--- config.mk ---
export PLATFORM = asap7
export DESIGN_NAME = uart_rx
export DESIGN_NICKNAME = d
export VERILOG_FILES = /design/src/rtl/uart_rx.sv
export SDC_FILE = /design/constraint.sdc
export NUM_CORES = 1
export LEC_CHECK = 0
export ABC_AREA = 0
export BUFFER_PORTS_ARGS = -buffer_cell BUFx2_ASAP7_75t_R
export CAP_MARGIN = 20
export CORE_MARGIN = 2
export CORE_UTILIZATION = 34
export CORNER = WC
export CTS_BUF_LIST = BUFx4_ASAP7_75t_R BUFx8_ASAP7_75t_R
export CTS_CLUSTER_DIAMETER = 25
export DETAILED_ROUTE_END_ITERATION = 12
export PLACE_DENSITY = 0.61
export SYNTH_ARGS = -nofsm -noshare
export SYNTH_HDL_FRONTEND = slang
export SYNTH_SLANG_ARGS = --single-unit
--- constraint.sdc ---
# times in ps, capacitances in fF
create_clock -name clk -period 660 [get_ports clk]
set_input_delay 66 -clock clk [delete_from_list [all_inputs] [get_ports clk]]
set_output_delay 66 -clock clk [all_outputs]
set_load 1 [all_outputs]
--- src/rtl/uart_rx.sv ---
// UART receiver: oversampled start/data/parity/stop framing with 3-sample majority vote.
// Busy is decoded from the state register; P_DATA only updates on error-free frames.
module uart_rx #(
    parameter int DATA_WIDTH = 8
) (
    input  logic                  clk,
    input  logic                  rst,
    input  logic                  RX_IN,
    input  logic [5:0]            Prescale,
    input  logic                  Par_En,
    input  logic                  Par_Typ,
    output logic [DATA_WIDTH-1:0] P_DATA,
    output logic                  Data_Valid,
    output logic                  Par_Err,
    output logic                  Stop_Err,
    output logic                  Busy
);
    localparam int BW = (DATA_WIDTH > 1) ? $clog2(DATA_WIDTH) : 1;

    typedef enum logic [2:0] {
        IDLE   = 3'd0,
        START  = 3'd1,
        DATA   = 3'd2,
        PARITY = 3'd3,
        STOP   = 3'd4
    } state_t;

    state_t                state, state_nxt;
    logic [5:0]            edge_cnt;
    logic [2:0]            samples;
    logic [BW-1:0]         bit_cnt;
    logic [DATA_WIDTH-1:0] shift;
    logic                  par_en_q, par_typ_q, par_flag;
    logic [5:0]            half, last;
    logic                  bit_end, smp_hit, bit_val, last_data;

    assign half      = Prescale >> 1;
    assign last      = Prescale - 6'd1;
    // '>=' rather than '==' so a mid-frame Prescale change can never strand the counter
    assign bit_end   = (edge_cnt >= last);
    assign smp_hit   = (edge_cnt == half - 6'd1) || (edge_cnt == half) || (edge_cnt == half + 6'd1);
    assign bit_val   = (samples[0] & samples[1]) | (samples[0] & samples[2]) | (samples[1] & samples[2]);
    assign last_data = (bit_cnt == BW'(DATA_WIDTH - 1));
    assign Busy      = (state != IDLE);

    always_ff @(posedge clk or posedge rst) begin
        if (rst) state <= IDLE;
        else     state <= state_nxt;
    end

    always_comb begin
        state_nxt = state;
        case (state)
            IDLE:    if (!RX_IN) state_nxt = START;
            START:   if (bit_end) state_nxt = bit_val ? IDLE : DATA;
            DATA:    if (bit_end && last_data) state_nxt = par_en_q ? PARITY : STOP;
            PARITY:  if (bit_end) state_nxt = STOP;
            STOP:    if (bit_end) state_nxt = IDLE;
            default: state_nxt = IDLE;
        endcase
    end

    always_ff @(posedge clk or posedge rst) begin
        if (rst) begin
            edge_cnt   <= '0;
            samples    <= '0;
            bit_cnt    <= '0;
            shift      <= '0;
            par_en_q   <= 1'b0;
            par_typ_q  <= 1'b0;
            par_flag   <= 1'b0;
            P_DATA     <= '0;
            Data_Valid <= 1'b0;
            Par_Err    <= 1'b0;
            Stop_Err   <= 1'b0;
        end else begin
            Data_Valid <= 1'b0;
            Par_Err    <= 1'b0;
            Stop_Err   <= 1'b0;

            if (state == IDLE || bit_end) edge_cnt <= '0;
            else                          edge_cnt <= edge_cnt + 6'd1;

            if (smp_hit) samples <= {samples[1:0], RX_IN};

            case (state)
                IDLE: if (!RX_IN) begin
                    par_en_q  <= Par_En;
                    par_typ_q <= Par_Typ;
                    par_flag  <= 1'b0;
                    bit_cnt   <= '0;
                end
                DATA: if (bit_end) begin
                    shift   <= {bit_val, shift[DATA_WIDTH-1:1]};
                    bit_cnt <= bit_cnt + BW'(1);
                end
                PARITY: if (bit_end) par_flag <= bit_val ^ (^shift) ^ par_typ_q;
                STOP: if (bit_end) begin
                    Stop_Err <= ~bit_val;
                    Par_Err  <= par_flag;
                    if (bit_val && !par_flag) begin
                        P_DATA     <= shift;
                        Data_Valid <= 1'b1;
                    end
                end
                default: ;
            endcase
        end
    end
endmodule
--- asap7_excerpts/config.mk ---
# Some lines of asap7/config.mk
# The design's config.mk overrides what is set with ?=.
export DONT_USE_CELLS          = *x1p*_ASAP7* *xp*_ASAP7*
export DONT_USE_CELLS          += SDF* ICG*
export IO_PLACER_H             ?= M4
export IO_PLACER_V             ?= M5
export MIN_ROUTING_LAYER       ?= M2
export MIN_CLK_ROUTING_LAYER   ?= M4
export MAX_ROUTING_LAYER       ?= M7
--- asap7_excerpts/tech.lef ---
# Some lines of asap7/lef/asap7_tech_1x_201209.lef
LAYER M2
  TYPE ROUTING ;
  DIRECTION HORIZONTAL ;
  WIDTH 0.018 ;
  PITCH 0.045 0.036 ;
END M2
LAYER M3
  TYPE ROUTING ;
  DIRECTION VERTICAL ;
  PITCH 0.036 ;
  WIDTH 0.018 ;
END M3
LAYER M4
  TYPE ROUTING ;
  DIRECTION HORIZONTAL ;
  PITCH 0.048 ;
  WIDTH 0.024 ;
END M4
LAYER M5
  TYPE ROUTING ;
  DIRECTION VERTICAL ;
  PITCH 0.048 ;
  WIDTH 0.024 ;
END M5
LAYER M6
  TYPE ROUTING ;
  DIRECTION HORIZONTAL ;
  PITCH 0.064 ;
  WIDTH 0.032 ;
END M6
LAYER M7
  TYPE ROUTING ;
  DIRECTION VERTICAL ;
  PITCH 0.064 ;
  WIDTH 0.032 ;
  TYPE ROUTING ;
  DIRECTION VERTICAL ;
END M7
# Some lines of asap7/lef/asap7sc7p5t_28_R_1x_220121a.lef
SITE asap7sc7p5t
  CLASS CORE ;
  SIZE 0.054 BY 0.270 ;
END asap7sc7p5t
--- asap7_excerpts/setRC.tcl ---
# Some lines of asap7/setRC.tcl
# Resistance in kohm and capacitance in fF, per um of wire. Final timing uses extracted values instead.
set_layer_rc -layer M2 -resistance 4.62311E-02 -capacitance 1.84542E-01
set_layer_rc -layer M3 -resistance 3.63251E-02 -capacitance 1.53955E-01
set_layer_rc -layer M4 -resistance 2.03083E-02 -capacitance 1.89434E-01
set_layer_rc -layer M5 -resistance 1.93005E-02 -capacitance 1.71593E-01
set_layer_rc -layer M6 -resistance 1.18619E-02 -capacitance 1.76146E-01
set_layer_rc -layer M7 -resistance 1.25311E-02 -capacitance 1.47030E-01
set_wire_rc -signal -resistance 3.23151E-02 -capacitance 1.73323E-01
set_wire_rc -clock -resistance 5.13971E-02 -capacitance 1.44549E-01
--- asap7_excerpts/cells.lib ---
/* Excerpt of the cell library that the flow read, with its values unchanged. Cells: for some kinds
   of gate, the type with the most total area after synthesis of the first run. It also covers part
   of the worst setup path after synthesis of the first run. Delay tables are given for some arcs of
   that path, cut to the rows and columns near its slews and loads. Where several tables fit an
   arc's edges, the slowest sets its delay; tables that set no delay on this path are left out. The
   other tables are samples, cut to their first index points. All files have the units and
   conditions of the first. Everything else is left out. */
/* asap7/lib/NLDM/asap7sc7p5t_AO_RVT_SS_nldm_211120.lib.gz */
library (asap7sc7p5t_AO_RVT_SS_nldm_211120) {
  delay_model : table_lookup;
  capacitive_load_unit (1,ff);
  leakage_power_unit : "1pW";
  time_unit : "1ps";
  voltage_unit : "1V";
  input_threshold_pct_fall : 50;
  input_threshold_pct_rise : 50;
  nom_temperature : 100;
  nom_voltage : 0.63;
  output_threshold_pct_fall : 50;
  output_threshold_pct_rise : 50;
  slew_lower_threshold_pct_fall : 10;
  slew_lower_threshold_pct_rise : 10;
  slew_upper_threshold_pct_fall : 90;
  slew_upper_threshold_pct_rise : 90;
  operating_conditions (PVT_0P63V_100C) {
    process : 1;
    temperature : 100;
    voltage : 0.63;
  }
  lu_table_template (delay_template_7x7_x1) {
    variable_1 : input_net_transition;
    variable_2 : total_output_net_capacitance;
  }
  cell (AO222x2_ASAP7_75t_R) {
    area : 0.17496;
    pin (Y) {
      direction : output;
      function : "(A1 * A2) + (B1 * B2) + (C1 * C2)";
      timing () {
        related_pin : "A2";
        timing_sense : positive_unate;
        timing_type : combinational;
        when : "(A1 * B1 * !B2 * C1 * !C2)";
        cell_fall (delay_template_7x7_x1) {
          index_1 ("10, 20, 40");
          index_2 ("1.44, 2.88");
          values ( \
            "67.3781, 74.3243", \
            "69.723, 76.6541", \
            "73.5841, 80.5168" \
          );
        }
      }
    }
    pin (A1) {
      direction : input;
      capacitance : 0.505873;
    }
    pin (A2) {
      direction : input;
      capacitance : 0.476042;
    }
    pin (B1) {
      direction : input;
      capacitance : 0.502801;
    }
    pin (B2) {
      direction : input;
      capacitance : 0.460242;
    }
    pin (C1) {
      direction : input;
      capacitance : 0.547447;
    }
    pin (C2) {
      direction : input;
      capacitance : 0.504078;
    }
  }
}
/* asap7/lib/NLDM/asap7sc7p5t_INVBUF_RVT_SS_nldm_220122.lib.gz */
library (asap7sc7p5t_INVBUF_RVT_SS_nldm_211120) {
  lu_table_template (delay_template_7x7_x1) {
    variable_1 : input_net_transition;
    variable_2 : total_output_net_capacitance;
  }
  cell (BUFx6f_ASAP7_75t_R) {
    area : 0.1458;
    pin (Y) {
      direction : output;
      function : "A";
      timing () {
        related_pin : "A";
        timing_sense : positive_unate;
        timing_type : combinational;
        cell_fall (delay_template_7x7_x1) {
          index_1 ("5, 10");
          index_2 ("2.88, 5.76, 11.52");
          values ( \
            "23.4347, 26.8166, 32.4494", \
            "25.3251, 28.6431, 34.2268" \
          );
        }
      }
    }
    pin (A) {
      direction : input;
      capacitance : 1.11924;
    }
  }
  cell (INVx2_ASAP7_75t_R) {
    area : 0.05832;
    pin (Y) {
      direction : output;
      function : "!A";
      timing () {
        related_pin : "A";
        timing_sense : negative_unate;
        timing_type : combinational;
        cell_rise (delay_template_7x7_x1) {
          index_1 ("20, 40, 80");
          index_2 ("1.44, 2.88");
          values ( \
            "14.43, 19.3887", \
            "19.1038, 26.0429", \
            "25.2373, 34.8508" \
          );
        }
      }
    }
    pin (A) {
      direction : input;
      capacitance : 1.10936;
    }
  }
}
/* asap7/lib/NLDM/asap7sc7p5t_OA_RVT_SS_nldm_211120.lib.gz */
library (asap7sc7p5t_OA_RVT_SS_nldm_211120) {
  cell (OA21x2_ASAP7_75t_R) {
    area : 0.10206;
    leakage_power () {
      value : 2495.68;
    }
    pin (Y) {
      direction : output;
      function : "(A1 * B) + (A2 * B)";
    }
    pin (A1) {
      direction : input;
      capacitance : 0.513005;
    }
    pin (A2) {
      direction : input;
      capacitance : 0.542924;
    }
    pin (B) {
      direction : input;
      capacitance : 0.531608;
    }
  }
}
/* asap7/lib/NLDM/asap7sc7p5t_SEQ_RVT_SS_nldm_220123.lib */
library (asap7sc7p5t_SEQ_RVT_SS_nldm_220123) {
  power_lut_template (passive_power_template_7x1) {
    variable_1 : input_transition_time;
  }
  cell (DFFASRHQNx1_ASAP7_75t_R) {
    area : 0.37908;
    leakage_power () {
      value : 4004.39;
    }
    pin (QN) {
      direction : output;
      function : "IQN";
    }
    pin (CLK) {
      direction : input;
      capacitance : 0.433982;
      internal_power () {
        when : "(!D * !RESETN * !SETN * !QN)";
        rise_power (passive_power_template_7x1) {
          index_1 ("5, 10");
          values ( \
            "0.212268, 0.210696" \
          );
        }
      }
    }
    pin (D) {
      direction : input;
      capacitance : 0.527811;
    }
    pin (RESETN) {
      direction : input;
      capacitance : 0.704025;
    }
    pin (SETN) {
      direction : input;
      capacitance : 1.02641;
    }
    ff (IQN,IQNN) {
      clear : "!SETN";
      clocked_on : "CLK";
      next_state : "!D";
      preset : "!RESETN";
    }
  }
}
/* asap7/lib/NLDM/asap7sc7p5t_SIMPLE_RVT_SS_nldm_211120.lib.gz */
library (asap7sc7p5t_SIMPLE_RVT_SS_nldm_211120) {
  lu_table_template (delay_template_7x7_x1) {
    variable_1 : input_net_transition;
    variable_2 : total_output_net_capacitance;
  }
  power_lut_template (power_template_7x7_x1) {
    variable_1 : input_transition_time;
    variable_2 : total_output_net_capacitance;
  }
  cell (AND2x2_ASAP7_75t_R) {
    area : 0.08748;
    leakage_power () {
      value : 2258.46;
    }
    pin (Y) {
      direction : output;
      function : "(A * B)";
    }
    pin (A) {
      direction : input;
      capacitance : 0.447496;
    }
    pin (B) {
      direction : input;
      capacitance : 0.490388;
    }
  }
  cell (NAND2x1_ASAP7_75t_R) {
    area : 0.08748;
    leakage_power () {
      value : 1019.9;
    }
    pin (Y) {
      direction : output;
      function : "(!A) + (!B)";
    }
    pin (A) {
      direction : input;
      capacitance : 0.924899;
    }
    pin (B) {
      direction : input;
      capacitance : 0.924444;
    }
  }
  cell (NOR2x1_ASAP7_75t_R) {
    area : 0.08748;
    pin (Y) {
      direction : output;
      function : "(!A * !B)";
      timing () {
        related_pin : "B";
        timing_sense : negative_unate;
        timing_type : combinational;
        cell_fall (delay_template_7x7_x1) {
          index_1 ("20, 40, 80, 160");
          index_2 ("1.44, 2.88");
          values ( \
            "19.281, 26.4083", \
            "25.8017, 33.9297", \
            "35.2207, 46.3748", \
            "48.4326, 64.1508" \
          );
        }
      }
    }
    pin (A) {
      direction : input;
      capacitance : 0.940205;
    }
    pin (B) {
      direction : input;
      capacitance : 0.955654;
    }
  }
  cell (OR4x1_ASAP7_75t_R) {
    area : 0.10206;
    pin (Y) {
      direction : output;
      function : "(A) + (B) + (C) + (D)";
      timing () {
        related_pin : "C";
        timing_sense : positive_unate;
        timing_type : combinational;
        cell_fall (delay_template_7x7_x1) {
          index_1 ("10, 20, 40, 80");
          index_2 ("0.72, 1.44, 2.88");
          values ( \
            "56.8317, 63.1459, 73.2411", \
            "58.7006, 65.0076, 75.1061", \
            "62.1578, 68.4598, 78.5703", \
            "68.5641, 74.97, 85.1382" \
          );
        }
      }
    }
    pin (A) {
      direction : input;
      capacitance : 0.553988;
    }
    pin (B) {
      direction : input;
      capacitance : 0.50988;
    }
    pin (C) {
      direction : input;
      capacitance : 0.505853;
    }
    pin (D) {
      direction : input;
      capacitance : 0.524946;
    }
  }
  cell (XNOR2x1_ASAP7_75t_R) {
    area : 0.17496;
    pin (Y) {
      direction : output;
      function : "(A * B) + (!A * !B)";
      timing () {
        related_pin : "B";
        timing_sense : positive_unate;
        timing_type : combinational;
        when : "A";
        cell_fall (delay_template_7x7_x1) {
          index_1 ("40, 80, 160");
          index_2 ("0.72, 1.44");
          values ( \
            "37.6758, 41.4012", \
            "47.159, 50.9787", \
            "59.9418, 64.0794" \
          );
        }
      }
    }
    pin (A) {
      direction : input;
      capacitance : 1.3931;
    }
    pin (B) {
      direction : input;
      capacitance : 1.40192;
    }
  }
  cell (XNOR2x2_ASAP7_75t_R) {
    area : 0.16038;
    leakage_power () {
      value : 3279.96;
    }
    pin (Y) {
      direction : output;
      function : "(A * B) + (!A * !B)";
      internal_power () {
        related_pin : "B";
        when : "!A";
        rise_power (power_template_7x7_x1) {
          index_1 ("5, 10, 20");
          index_2 ("1.44, 2.88");
          values ( \
            "0.379542, 0.384957", \
            "0.376069, 0.38137", \
            "0.372643, 0.377975" \
          );
        }
      }
    }
    pin (A) {
      direction : input;
      capacitance : 0.902191;
    }
    pin (B) {
      direction : input;
      capacitance : 0.858791;
    }
  }
}
# [Word-level counts from Yosys, hierarchy flattened]
# Index checks and enable logic that the tools add are counted.
[word_totals] reg_bits=37 input_bits=11 output_inout_bits=12 elab_cells=80
[classes] n_addsub=5 n_lt_le_gt_ge=1 n_eq_ne=14 n_mux=22 bitwise_logic=9 reduce_logical=17
[op_table] cell="$mux W3" count=8
[op_table] cell="$pmux W3 S5" count=1
[op_table] cell="$eq A6 B6 Y1" count=2
[op_table] cell="$ne A2 B2 Y1 const B" count=6
[op_table] cell="$mux W1" count=9
[op_table] cell="$reduce_and A3 Y1" count=3
[op_table] cell="$reduce_xor A8 Y1" count=1
[op_table] cell="$add A5 B1 Y6 const B" count=1
[op_table] cell="$add A6 B1 Y6 const B" count=1
[op_table] cell="$eq A3 B2 Y1 const B" count=2
[op_table] cell="$eq A3 B3 Y1 const B" count=2
[op_table] cell="$eq A6 B5 Y1" count=1
[op_table] cell="$ge A6 B6 Y1" count=1
[op_table] cell="$mux W6" count=1
[op_table] cell="$pmux W3 S2" count=1
[op_table] cell="$sub A5 B1 Y6 const B" count=1
[op_table] cell="$sub A6 B1 Y6 const B" count=1
[op_table] cell="$reduce_and A5 Y1" count=1
[op_table] cell="$reduce_and A2 Y1" count=2
[op_table] cell="$reduce_bool A2 Y1" count=2
[op_table] cell="$add A3 B1 Y3 const B" count=1
[op_table] cell="$and A1 B1 Y1" count=3
[op_table] cell="$eq A3 B1 Y1 const B" count=1
[op_table] cell="$logic_not A3 Y1" count=1
[op_table] cell="other kinds (9)" count=15

# [Depth between registers and ports, before layout]
# Gate-level depths: netlist of the first run.
[logic_depth] word_depth=7 ltp_mapped=10 mapped_depth_nobuf=7

# [Worst setup path before layout of the first run]
# OpenSTA, ideal clock, no wires.
[synth_timing] path_kind="input to register" startpoint="input Prescale[4]" endpoint="register Par_Err" setup_ps=33.9 arrival_ps=491.6 t_required_ps=626.1 setup_slack_ps=134.5 path_stages=9 n_path_buf=2 cell_sequence="BUFx6f > OR5x1 > XNOR2x1 > AO222x2 > AOI21x1 > NOR2x1 > BUFx3 > OR4x1 > INVx2"
[synth_via] elab_chain_len=4
[synth_lines] element="from (decl)" line="9" rtl="input logic [5:0] Prescale,"
[synth_lines] element="$sub A6 B1 Y6" line="38" rtl="assign last = Prescale - 6'd1;"
[synth_lines] element="$ge A6 B6 Y1" line="40" rtl="assign bit_end = (edge_cnt >= last);"
[synth_lines] element="$mux W1" line="98" rtl="STOP: if (bit_end) begin"
[synth_lines] element="$mux W1" line="86" rtl="case (state)"
[synth_lines] element="to (signal assigned)" line="100" rtl="Par_Err <= par_flag;"
[synth_lines] element="to (decl)" line="14" rtl="output logic Par_Err,"
# No other way between the ends.
# A chain may end at the register's enable or synchronous reset.

# [Worst setup path in the final report of the first run]
[layout_timing] startpoint="register edge_cnt[2]" endpoint="register shift[4]"
[layout_via] elab_chain_len=2
[layout_lines] element="from (decl)" line="29" rtl="logic [5:0] edge_cnt;"
[layout_lines] element="from (signal assigned)" line="82" rtl="else edge_cnt <= edge_cnt + 6'd1;"
[layout_lines] element="$ge A6 B6 Y1" line="40"
[layout_lines] element="$reduce_and A2 Y1 (no source line)"
[layout_lines] element="to (signal assigned)" line="94" rtl="shift <= {bit_val, shift[DATA_WIDTH-1:1]};"
[layout_lines] element="to (decl)" line="32" rtl="logic [DATA_WIDTH-1:0] shift;"
# No other way between the ends.

# [The excerpt's cells in the synthesized netlist of the first run]
[synth_cell_usage] cell_type="DFFASRHQNx1" count=37 total_area_um2=14.026
[synth_cell_usage] cell_type="XNOR2x2" count=12 total_area_um2=1.925
[synth_cell_usage] cell_type="NAND2x1" count=21 total_area_um2=1.837
[synth_cell_usage] cell_type="OA21x2" count=17 total_area_um2=1.735
[synth_cell_usage] cell_type="AND2x2" count=17 total_area_um2=1.487
[synth_cell_usage] cell_type="OR4x1" count=6 total_area_um2=0.612
[synth_cell_usage] cell_type="NOR2x1" count=6 total_area_um2=0.525
[synth_cell_usage] cell_type="BUFx6f" count=3 total_area_um2=0.437
[synth_cell_usage] cell_type="AO222x2" count=1 total_area_um2=0.175
[synth_cell_usage] cell_type="XNOR2x1" count=1 total_area_um2=0.175
[synth_cell_usage] cell_type="INVx2" count=1 total_area_um2=0.058
[synth_cell_usage] cell_type="types not in the excerpt (25)" count=138 total_area_um2=12.830
[synth_cell_usage] cell_type="total" count=260 total_area_um2=35.823

# [Worst setup path after synthesis of the first run, arc by arc]
# OpenSTA, ideal clock, no wires.
[synth_path_start] path_kind="input to register" port_arrival_ps=66.0
[synth_arcs] cell_type="BUFx6f" pins="A to Y" edges="fall to fall" input_transition_ps=0.0 load_cap_fF=6.05 cell_delay_ps=25.3
[synth_arcs] cell_type="OR5x1" pins="D to Y" edges="fall to fall" input_transition_ps=17.5 load_cap_fF=3.41 cell_delay_ps=93.8
[synth_arcs] cell_type="XNOR2x1" pins="B to Y" edges="fall to fall" input_transition_ps=54.1 load_cap_fF=0.48 cell_delay_ps=39.7
[synth_arcs] cell_type="AO222x2" pins="A2 to Y" edges="fall to fall" input_transition_ps=20.2 load_cap_fF=1.06 cell_delay_ps=67.9
[synth_arcs] cell_type="AOI21x1" pins="B to Y" edges="fall to rise" input_transition_ps=23.3 load_cap_fF=3.52 cell_delay_ps=38.6
[synth_arcs] cell_type="NOR2x1" pins="B to Y" edges="rise to fall" input_transition_ps=60.8 load_cap_fF=2.49 cell_delay_ps=37.8
[synth_arcs] cell_type="BUFx3" pins="A to Y" edges="fall to fall" input_transition_ps=39.2 load_cap_fF=6.13 cell_delay_ps=46.4
[synth_arcs] cell_type="OR4x1" pins="C to Y" edges="fall to fall" input_transition_ps=27.9 load_cap_fF=1.11 cell_delay_ps=63.5
[synth_arcs] cell_type="INVx2" pins="A to Y" edges="fall to rise" input_transition_ps=27.5 load_cap_fF=0.53 cell_delay_ps=12.6
[synth_capture] arrival_ps=491.6 t_required_ps=626.1 setup_slack_ps=134.5

==> summary.md, run 1 <==
| Metric | Value |
|---|---|
| Power, Total | 216 uW |
| Peak Freq | 1750 MHz |
| Rows | 37 |
| Die ar. | 203 um^2 |
| Critical path type | register to register |
| Reg-to-Reg Start | edge_cnt[2]$_DFF_PP0_ |
| Final hold vios | 0 |
| M4 wire length | 39 um |
| Max-Cap Viols | 0 |
| Hold path cells | 2 |
| Hold crit path type | input pin to register |
| Slowest-stage cell, CP | DFFASRHQNx1 |
| CTS H-Tree Depth | 2 |
| FF+latch count, synth | 37 |
| Initial DRC count | 73 |
| Postcts setup bufs | 0 |
| DP HPWL | 456 um |
| Final Wtd Congestion | 0.514 |
| Critical path, cell by cell | OA211x2 -> AO21x1 -> OA22x2 -> AOI21x1 -> NOR2x1 -> OR2x2 -> AOI21x1 |
| WL/cell | 1.56 um |
| Layout area overhead | 13.5% |
| Logic gate share of total power | 47.6% |
| CP peak stage delay | 150 ps |
| Syn Inst Count | 260 |
| Power share of the sequential group | 36.9% |
| Pin slew with the least headroom to its limit | 244 ps |
| Sw frac | 36.2% |
| Most used cell, CP | AOI21x1 |
| Clock power frac | 15.6% |
| Rel. slew slack | 23.8% |
| Die height | 14.3 um |
| R2R Setup Slk | 87 ps |
| Ys async rst share | 100% |
| Tmin final | 573 ps |
| Crit end category | register |
| Post-route DRC violation count | 0 |
| CTS Root Cell | BUFx4 |
| Setup ws final | 87.0 ps |
| Clock sinks | 37 |
| DR WL M3 | 281 um |
| Post-route ant nets | 0 |
| M2 Wirelength | 265 um |
| 1st-pass router iterations | 3 |
| Total gr overflow | 0 |
| Hold Startpoint | Par_En |
| Ranking of synthesized cells by area | DFFASRHQNx1, XNOR2x2, NAND2x1 |
| Most frequent cells in the layout | DFFASRHQNx1, TIEHIx1, INVx1 |
| Tcrit/Tclk final | 86.8% |
| Cells on worst reg2reg path | 7 |
| Final #Nets | 321 |
| DIE WIDTH | 14.3 um |
| Crit Path Max Fanout | 13 |
| Clock tree buffer depth | 2 |
| Routed wire length | 602 um |
| Top FF cell, synth | DFFASRHQNx1 |
| Antenna Cells | 0 |
| Post-place setup slack | 60.9 ps |
| Library cells used by synthesis | 36 |
| Inserted Clock Buffers | 5 |
| Leak | 0.400 uW |
| Post_cts resized | 0 |
| Sw Pwr | 78.3 uW |
| Yosys warnings | 1 |
| Setup TNS | 0 ps |
| Max-slew violation count | 0 |
| Largest net degree at the start of global routing | 38 |
| Port bufs | 22 |
| Share of layout cells above drive strength 1 | 33.4% |
| R2r endpoint | shift[4]$_DFFE_PP0P_ |
| Initial core utilization | 35.1% |
| Critical path required time | 711 ps |
| Seq/Total Area, Yosys | 39.2% |
| Status | complete, no violations |
| TritonCTS clock tree | done |
| Layout Skew | 5.11 ps |
| Worst Path Arrival | 624 ps |
| Share of Yosys cell area claimed by the top area cell type | 39.2% |
| VDD IR-drop max | 0.00156 V |
| First-pass GRT wire length | 1020 um |
| RSZ-0062 raised after global routing | false |
| PwrDens | 5320 nW/um^2 |
| Clock Latency Late Sink | 81 ps |
| Syn avg cell area | 0.138 um^2 |
| Vias | 2347 |
| Global-route usage over all layers | 3.68% |
| # IOs | 23 |
| Hold Path Sink | par_en_q$_DFFE_PP0P_ |
| Setup crit start kind | register |
| Yosys top cell by area | DFFASRHQNx1 |
| Hold slack | 16.3 ps |
| DR vias/cell | 6.10 |
| Cell Area, Synth | 35.8 um^2 |
| Final setup fails | 0 |
| Clock-pin transition on the worst setup and hold timing paths | 34 ps |
| CTS Hold Bufs | 0 |
| Vias in the first global route | 2096 |
| Core area | 102 um^2 |
| Int Pwr | 138 uW |
[worst max-delay path: cells and delay by family (launching register included)]
family,cells,cell delay [ps]
compound gates,5,230
flops,1,150
simple gates,2,159
[layout make-up]
type,instances,area (um^2)
inverters,31,1.39
multi-input cells,175,19.0
flip-flops and latches,37,14.0
clock inverters,2,0.160
repair buffers,23,1.68
tie cells,37,1.62
clock buffers,6,0.685
well taps,74,2.16
fillers,526,61.3
[per-stage QoR]
stage          utilization (%)  instance area, um^2  instances
3_3_place_gp              39.1                 39.8        377
4_1_cts                   39.9                 40.7        385
5_1_grt                   39.9                 40.7        385
6_report                  39.9                 40.7        385
3_5_place_dp              39.1                 39.8        377
2_1_floorplan                -                 37.4        296
[registers in the layout, summed over array words and instances, names as in the netlist]
signal,flops
samples,3
Data_Valid,1
Stop_Err,1
edge_cnt,6
bit_cnt,3
P_DATA,8
par_typ_q,1
Par_Err,1
shift,8
state,3
par_en_q,1
par_flag,1
[cell families after synthesis]
group	Yosys count	share of synthesized area [%]
flip-flops	37	39.2
AO/OA/AOI/OAI	56	18.1
XOR/XNOR	21	9.44
AND/OR/NAND/NOR	97	25.0
other	1	0.122
adder cells (fa/ha/maj)	1	0.366
buffers and inverters	47	7.81
[cells in the mapped netlist (3+ instances only)]
library cell,n
AND2x2,17
AND3x1,17
AND4x1,3
AND5x1,3
AO21x1,7
AOI21x1,11
BUFx2,10
BUFx3,3
BUFx6f,3
DFFASRHQNx1,37
INVx1,30
NAND2x1,21
NOR2x1,6
OA211x2,7
OA21x2,17
OAI21x1,5
OR2x2,5
OR3x1,15
OR4x1,6
XNOR2x2,12
XOR2x2,8
[power by group through the flow]
stage	combinational, uW	sequential (uW)	clock (uW)
2_1_floorplan	97.8	73.7	0
3_3_place_gp	103	81.0	0
3_5_place_dp	104	81.1	0
4_1_cts	104	79.9	34.4
5_1_grt	110	81.2	36.3
6_report	103	79.8	33.7
[metal layers]
metal	part of all wire, %	track usage [%]	up-vias
M4	6.5	1.46	18
M7	0	0	-
M2	44	9.03	1306
M6	0	0	0
M3	47	6.56	90
M1	-	-	933
M5	2.7	1.01	0
[worst max-delay path by stage]
stage                          startpoint              endpoint  cells past startpoint
finish              edge_cnt[2]$_DFF_PP0_  shift[4]$_DFFE_PP0P_                      7
detailed placement            Prescale[3]  shift[4]$_DFFE_PP0P_                      8
global placement              Prescale[3]  shift[5]$_DFFE_PP0P_                      8
floorplan                     Prescale[4]     Par_Err$_DFF_PP0_                      9
CTS                 edge_cnt[2]$_DFF_PP0_  shift[4]$_DFFE_PP0P_                      7
global route        edge_cnt[2]$_DFF_PP0_  shift[4]$_DFFE_PP0P_                      7
Note: power is estimated with default switching activity, not from simulation.
==> run 2, diff against run 1 <==
--- a/config.mk
+++ b/config.mk
@@ -6,7 +6,6 @@
 export NUM_CORES = 1
 export LEC_CHECK = 0
 export ABC_AREA = 0
-export BUFFER_PORTS_ARGS = -buffer_cell BUFx2_ASAP7_75t_R
 export CAP_MARGIN = 20
 export CORE_MARGIN = 2
 export CORE_UTILIZATION = 34
@@ -14,7 +13,8 @@
 export CTS_BUF_LIST = BUFx4_ASAP7_75t_R BUFx8_ASAP7_75t_R
 export CTS_CLUSTER_DIAMETER = 25
 export DETAILED_ROUTE_END_ITERATION = 12
-export PLACE_DENSITY = 0.61
+export DONT_BUFFER_PORTS = 1
+export PLACE_DENSITY = 0.59
 export SYNTH_ARGS = -nofsm -noshare
 export SYNTH_HDL_FRONTEND = slang
 export SYNTH_SLANG_ARGS = --single-unit
==> constraint.sdc (replaced) <==
# times in ps, capacitances in fF
create_clock -name clk -period 600 [get_ports clk]
set_input_delay 60 -clock clk [delete_from_list [all_inputs] [get_ports clk]]
set_output_delay 60 -clock clk [all_outputs]
set_load 1 [all_outputs]
==> run 2 against run 1 <==
Net effect: non-clock buffer count down 17; sequential power is 8.8% higher; design area decreased by 3.2%; hold slack got worse by 7.1 ps; combinational power increased by 4%; critical path type unchanged; sequential share of layout area rose by 1.2 points; via count decreased by 3.3%; maximum frequency grew 7.6%; count of clock-buffer cells in the layout did not move; setup slack lost 20 ps.
==> summary.md, run 2 (synthesis gave the netlist of run 1 again) <==
| Metric | Value |
|---|---|
| Max-Cap Viols | 0 (unchanged) |
| Die ar. | 203 um^2 (unchanged) |
| 1st-pass router iterations | 4 (+1) |
| Most used cell, CP | AOI21x1 |
| Post-route DRC violation count | 0 (unchanged) |
| Crit-path leading delay family | compound AO/OA/AOI/OAI gates |
| CTS Root Cell | BUFx4 |
| DP HPWL | 449 um (-1.4%) |
| Final setup fails | 0 (unchanged) |
| Clock sinks | 37 (unchanged) |
| Reg area | 14.0 um^2 (unchanged) |
| Setup crit start kind | register |
| Rel. slew slack | 22.7% (-1.1 points) |
| Layout area overhead | 9.85% |
| M2 Wirelength | 260 um (-1.9%) |
| Post-place setup slack | 73.6 ps (+12.7 ps) |
| VDD IR-drop max | 0.00169 V (+8.0%) |
| Clock tree buffer depth | 2 (unchanged) |
| Slowest-stage cell, CP | DFFASRHQNx1 |
| Critical path required time | 650 ps (-61 ps) |
| Global-route usage over all layers | 3.54% (-0.15 points) |
| Routed wire length | 606 um (+0.66%) |
| Initial core utilization | 35.1% (unchanged) |
| DIE WIDTH | 14.3 um (unchanged) |
| Setup ws final | 67.5 ps (-19.5 ps) |
| Fill count | 513 (-2.5%) |
| Rows | 37 (unchanged) |
| Post_cts resized | 0 (unchanged) |
| Clock Latency Late Sink | 80 ps (about the same) |
| DR vias/cell | 6.19 (+1.5%) |
| Tmin final | 533 ps (-40.5 ps) |
| Setup TNS | 0 ps (unchanged) |
| Hold crit path type | input pin to register |
| Share of layout cells above drive strength 1 | 29.4% (-4.1 points) |
| Initial DRC count | 59 (-19%) |
| PwrDens | 5820 nW/um^2 (+9.4%) |
| Antenna Cells | 0 (unchanged) |
| Max-slew violation count | 0 (unchanged) |
| CP peak stage delay | 133 ps (-17 ps) |
| Top flop regs | P_DATA (8), shift (8), edge_cnt (6) |
| Crit end category | register |
| Final hold vios | 0 (unchanged) |
| First-pass GRT wire length | 979 um (-4.4%) |
| WL/cell | 1.65 um (+5.6%) |
| Buf/Inv on CP | 0 (unchanged) |
| Post-route ant nets | 0 (unchanged) |
| Layout Skew | 5.58 ps (+0.470 ps) |
| Footprint of the multi-input gates | 19.0 um^2 (unchanged) |
| Final #Nets | 304 (-5.3%) |
| Tcrit/Tclk final | 88.8% (+1.9 points) |
| RSZ-0062 raised after global routing | false |
| Pin slew with the least headroom to its limit | 247 ps (+3.48 ps) |
| Most frequent cells in the layout | DFFASRHQNx1, TIEHIx1, INVx1 |
| Critical path type | register to register |
| Clock-pin transition on the worst setup and hold timing paths | 35 ps (about the same) |
| Total gr overflow | 0 (unchanged) |
| TritonCTS clock tree | done |
| Peak Freq | 1880 MHz (+7.6%) |
| DR WL M3 | 271 um (-3.6%) |
| Worst Path Arrival | 583 ps (-41 ps) |
| M4 wire length | 57 um (+46%) |
| Status | complete, no violations |
| # IOs | 23 (unchanged) |
| Final Wtd Congestion | 0.512 (-0.51%) |
| Core area | 102 um^2 (unchanged) |
| Largest net degree at the start of global routing | 38 (unchanged) |
| Port bufs | 0 (-100%) |
| Vias | 2270 (-3.3%) |
| Post-layout util | 38.6% (-1.3 points) |
| Inserted Clock Buffers | 5 (unchanged) |
| Critical path, cell by cell | OA211x2 -> AO21x1 -> OA22x2 -> AOI21x1 -> NOR2x1 -> OR2x2 -> AOI21x1 |
| Vias in the first global route | 2005 (-4.3%) |
| Die height | 14.3 um (unchanged) |
| Leak | 0.371 uW (-7.1%) |
| Crit Path Max Fanout | 10 (-3) |
| CTS H-Tree Depth | 2 (unchanged) |
==> run 2: where the power goes <==
part | internal [uW] | total [uW] | switching, uW
combinational | 59.7 | 107 | 46.7
clock | 16.8 | 35.8 | 18.9
sequential | 69.9 | 86.8 | 16.8
==> run 2: area by class of cell <==
cell class,instances,share of cell area (%)
tie,37,4.11
sequential,37,35.6
clock buffer,6,1.74
timing repair buffer,6,1.11
inverter,31,3.52
multi-input combinational,175,48.2
clock inverter,1,0.222
tap,74,5.48
==> run 2: path summary, 6_finish.rpt <==
kind                                            start                endpoint  slack [ps]  cells past startpoint
worst min-delay path                            RX_IN  samples[0]$_DFFE_PP0P_           9                      2
max in group asynchronous                         rst       Par_Err$_DFF_PP0_         536                      1
min in group asynchronous                         rst   P_DATA[1]$_DFFE_PP0P_          11                      1
worst min register to register   shift[0]$_DFFE_PP0P_    shift[0]$_DFFE_PP0P_          99                      1
worst max-delay path            edge_cnt[1]$_DFF_PP0_    shift[3]$_DFFE_PP0P_          67                      7
worst max register to register  edge_cnt[1]$_DFF_PP0_    shift[3]$_DFFE_PP0P_          67                      7
==> run 2: per-layer routing <==
layer  GRT usage [%]  vias to the layer above  part of all wire, %
M5             0.968                        0                  2.6
M7                 0                        -                    0
M6                 0                        0                    0
M3              6.25                       87                   45
M1                 -                      898                    -
M4              1.80                       11                  9.4
M2              8.36                     1274                   43
==> run 2: timing repair <==
item                                   CTS  global route
hold buffers                             3             0
setup buffers                            0             0
endpoints found under the hold margin    3             0
==> run 2: per-stage QoR <==
step / hold slack, ps / cells / area (um^2) / total power [uW]
floorplan: 70.6 / 296 / 37.4 / 189
global placement: 72.0 / 357 / 38.4 / 194
detailed placement: 72.8 / 357 / 38.4 / 195
CTS: 8.85 / 367 / 39.4 / 231
global route: 5.76 / 367 / 39.4 / 239
finish: 9.20 / 367 / 39.4 / 229
==> run 3, diff against run 2 <==
==> constraint.sdc (replaced) <==
# times in ps, capacitances in fF
create_clock -name clk -period 500 [get_ports clk]
set_input_delay 50 -clock clk [delete_from_list [all_inputs] [get_ports clk]]
set_output_delay 50 -clock clk [all_outputs]
set_load 1 [all_outputs]
==> run 3 against run 2 <==
Net effect: register-to-register slack worse by 55 ps; the flow now finishes with violations (negative hold slack); total power up 24%; count of clock-buffer cells in the layout stayed put; highest routed layer unchanged; clock power up 23%; sequential power is 15% higher.
==> summary.md, run 3 (synthesis gave the netlist of run 1 again) <==
| Metric | Value |
|---|---|
| Leak | 0.393 uW (+5.9%) |
| Critical path type | register to register |
| Layout area overhead | 13.1% |
| DR vias/cell | 6.30 (+1.9%) |
| Peak Freq | 2050 MHz (+9.2%) |
| # IOs | 23 (unchanged) |
| Port bufs | 0 (unchanged) |
| Final hold vios | 9 (+9) |
| Tmin final | 488 ps (-44.7 ps) |
| WL/cell | 1.72 um (+4.2%) |
| Critical path required time | 552 ps (-98 ps) |
| Routed wire length | 657 um (+8.4%) |
| Most frequent cells in the layout | DFFASRHQNx1, TIEHIx1, INVx1 |
| Layout Skew | 5.41 ps (-0.165 ps) |
| Die ar. | 203 um^2 (unchanged) |
| PwrDens | 7040 nW/um^2 (+21%) |
| RSZ-0062 raised after global routing | false |
| DIE WIDTH | 14.3 um (unchanged) |
| Post-layout util | 39.7% (+1.1 points) |
| Status | complete, but fails checks |
| Tcrit/Tclk final | 97.6% (+8.8 points) |
| Global-route usage over all layers | 3.72% (+0.18 points) |
| CTS H-Tree Depth | 2 (unchanged) |
| CTS Root Cell | BUFx4 |
| Inserted Clock Buffers | 5 (unchanged) |
| Postcts setup bufs | 0 (unchanged) |
| Total gr overflow | 0 (unchanged) |
| Slowest-stage cell, CP | DFFASRHQNx1 |
| Share of layout cells above drive strength 1 | 32.8% (+3.4 points) |
| Critical path, cell by cell | OA211x2 -> AO21x1 -> OA22x2 -> AOI21x1 -> BUFx2 -> OA21x2 -> AND5x1 -> AO21x1 |
| Setup crit start kind | register |
| Initial DRC count | 47 (-20%) |
| CP peak stage delay | 117 ps (-16 ps) |
| Pin slew with the least headroom to its limit | 250 ps (+2.39 ps) |
| Clock-pin transition on the worst setup and hold timing paths | 37 ps (+2 ps) |
| Core area | 102 um^2 (unchanged) |
| Initial core utilization | 35.1% (unchanged) |
| Clock sinks | 37 (unchanged) |
| Buf/Inv on CP | 1 (+1) |
| Most used cell, CP | AO21x1 |
| Failing checks | negative hold slack |
| Max-slew violation count | 0 (unchanged) |
| Final Wtd Congestion | 0.537 (+4.9%) |
| Final setup fails | 0 (unchanged) |
| Clock Latency Late Sink | 81 ps (about the same) |
| Clock tree buffer depth | 2 (unchanged) |
| R2R Setup Slk | 12 ps (-55 ps) |
| Die height | 14.3 um (unchanged) |
| Rows | 37 (unchanged) |
| Hold slack | -1.76 ps (-11.0 ps) |
| Power, Total | 285 uW (+24%) |
| Setup TNS | 0 ps (unchanged) |
| Crit Path Max Fanout | 5 (-5) |
| First-pass GRT wire length | 1040 um (+6.2%) |
| Final #Nets | 318 (+4.6%) |
| Max-Cap Viols | 0 (unchanged) |
| Post-route ant nets | 0 (unchanged) |
| TritonCTS clock tree | done |
| Top flop regs | P_DATA (8), shift (8), edge_cnt (6) |
| Crit end category | register |
| Post-route DRC violation count | 0 (unchanged) |
| Crit-path leading delay family | compound AO/OA/AOI/OAI gates |
| Vias in the first global route | 2185 (+9.0%) |
| Hold crit path type | input pin to asynchronous set/reset pin |
| 1st-pass router iterations | 4 (unchanged) |
| Rel. slew slack | 22.0% (-0.75 points) |
| Vias | 2407 (+6.0%) |
| DP HPWL | 476 um (+5.9%) |
| Antenna Cells | 0 (unchanged) |
| Worst Path Arrival | 540 ps (-43 ps) |
| VDD IR-drop max | 0.00209 V (+24%) |
| Largest net degree at the start of global routing | 38 (unchanged) |
==> run 3: area by class of cell <==
cell class                      instances  area (um^2)
Fill cell                             524         61.4
Multi-Input combinational cell        176         19.1
Sequential cell                        37         14.0
Tap cell                               74         2.16
Tie cell                               37         1.62
Timing Repair Buffer                   19         1.41
Inverter                               31         1.39
Clock buffer                            6        0.685
Clock inverter                          2        0.160
==> run 3: worst paths after layout <==
path / startpoint / end / depth (start not counted)
max in group asynchronous: rst / edge_cnt[2]$_DFF_PP0_ / 1
setup / recovery: edge_cnt[1]$_DFF_PP0_ / state[1]$_DFFE_PP0P_ / 8
min in group clk: RX_IN / state[0]$_DFFE_PP0P_ / 4
hold reg to reg: shift[0]$_DFFE_PP0P_ / shift[0]$_DFFE_PP0P_ / 1
hold / removal: rst / P_DATA[3]$_DFFE_PP0P_ / 1
setup reg to reg: edge_cnt[1]$_DFF_PP0_ / state[1]$_DFFE_PP0P_ / 8
==> run 3: through the flow <==
stage	cells	setup slack [ps]	area (um^2)	hold WS, ps
6_report	382	12.1	40.5	-1.76
4_1_cts	381	3.81	40.4	4.67
2_1_floorplan	296	0.129	37.4	60.6
5_1_grt	382	0.470	40.5	4.72
3_3_place_gp	367	3.01	39.1	61.5
3_5_place_dp	367	1.20	39.1	63.4
==> run 3: layer usage <==
layer	GRT usage, %	wire, um	vias to the layer above
M6	0	0	0
M7	0	0	-
M3	7.18	321	101
M2	8.52	267	1360
M1	-	-	932
M5	0.736	13	0
M4	1.68	54	14
==> run 3: what timing repair did <==
item | 4_1_cts | 5_1_grt
setup endpoints to repair | 0 | 9
gates resized for setup | 0 | 2
hold endpoints to repair | 3 | 0
hold buffers | 6 | 0
==> run 3: report_power, final <==
part / switching [uW] / internal [uW] / total [uW]
combinational: 62.9 / 77.4 / 141
sequential: 16.3 / 83.8 / 100
clock: 23.4 / 20.8 / 44.2
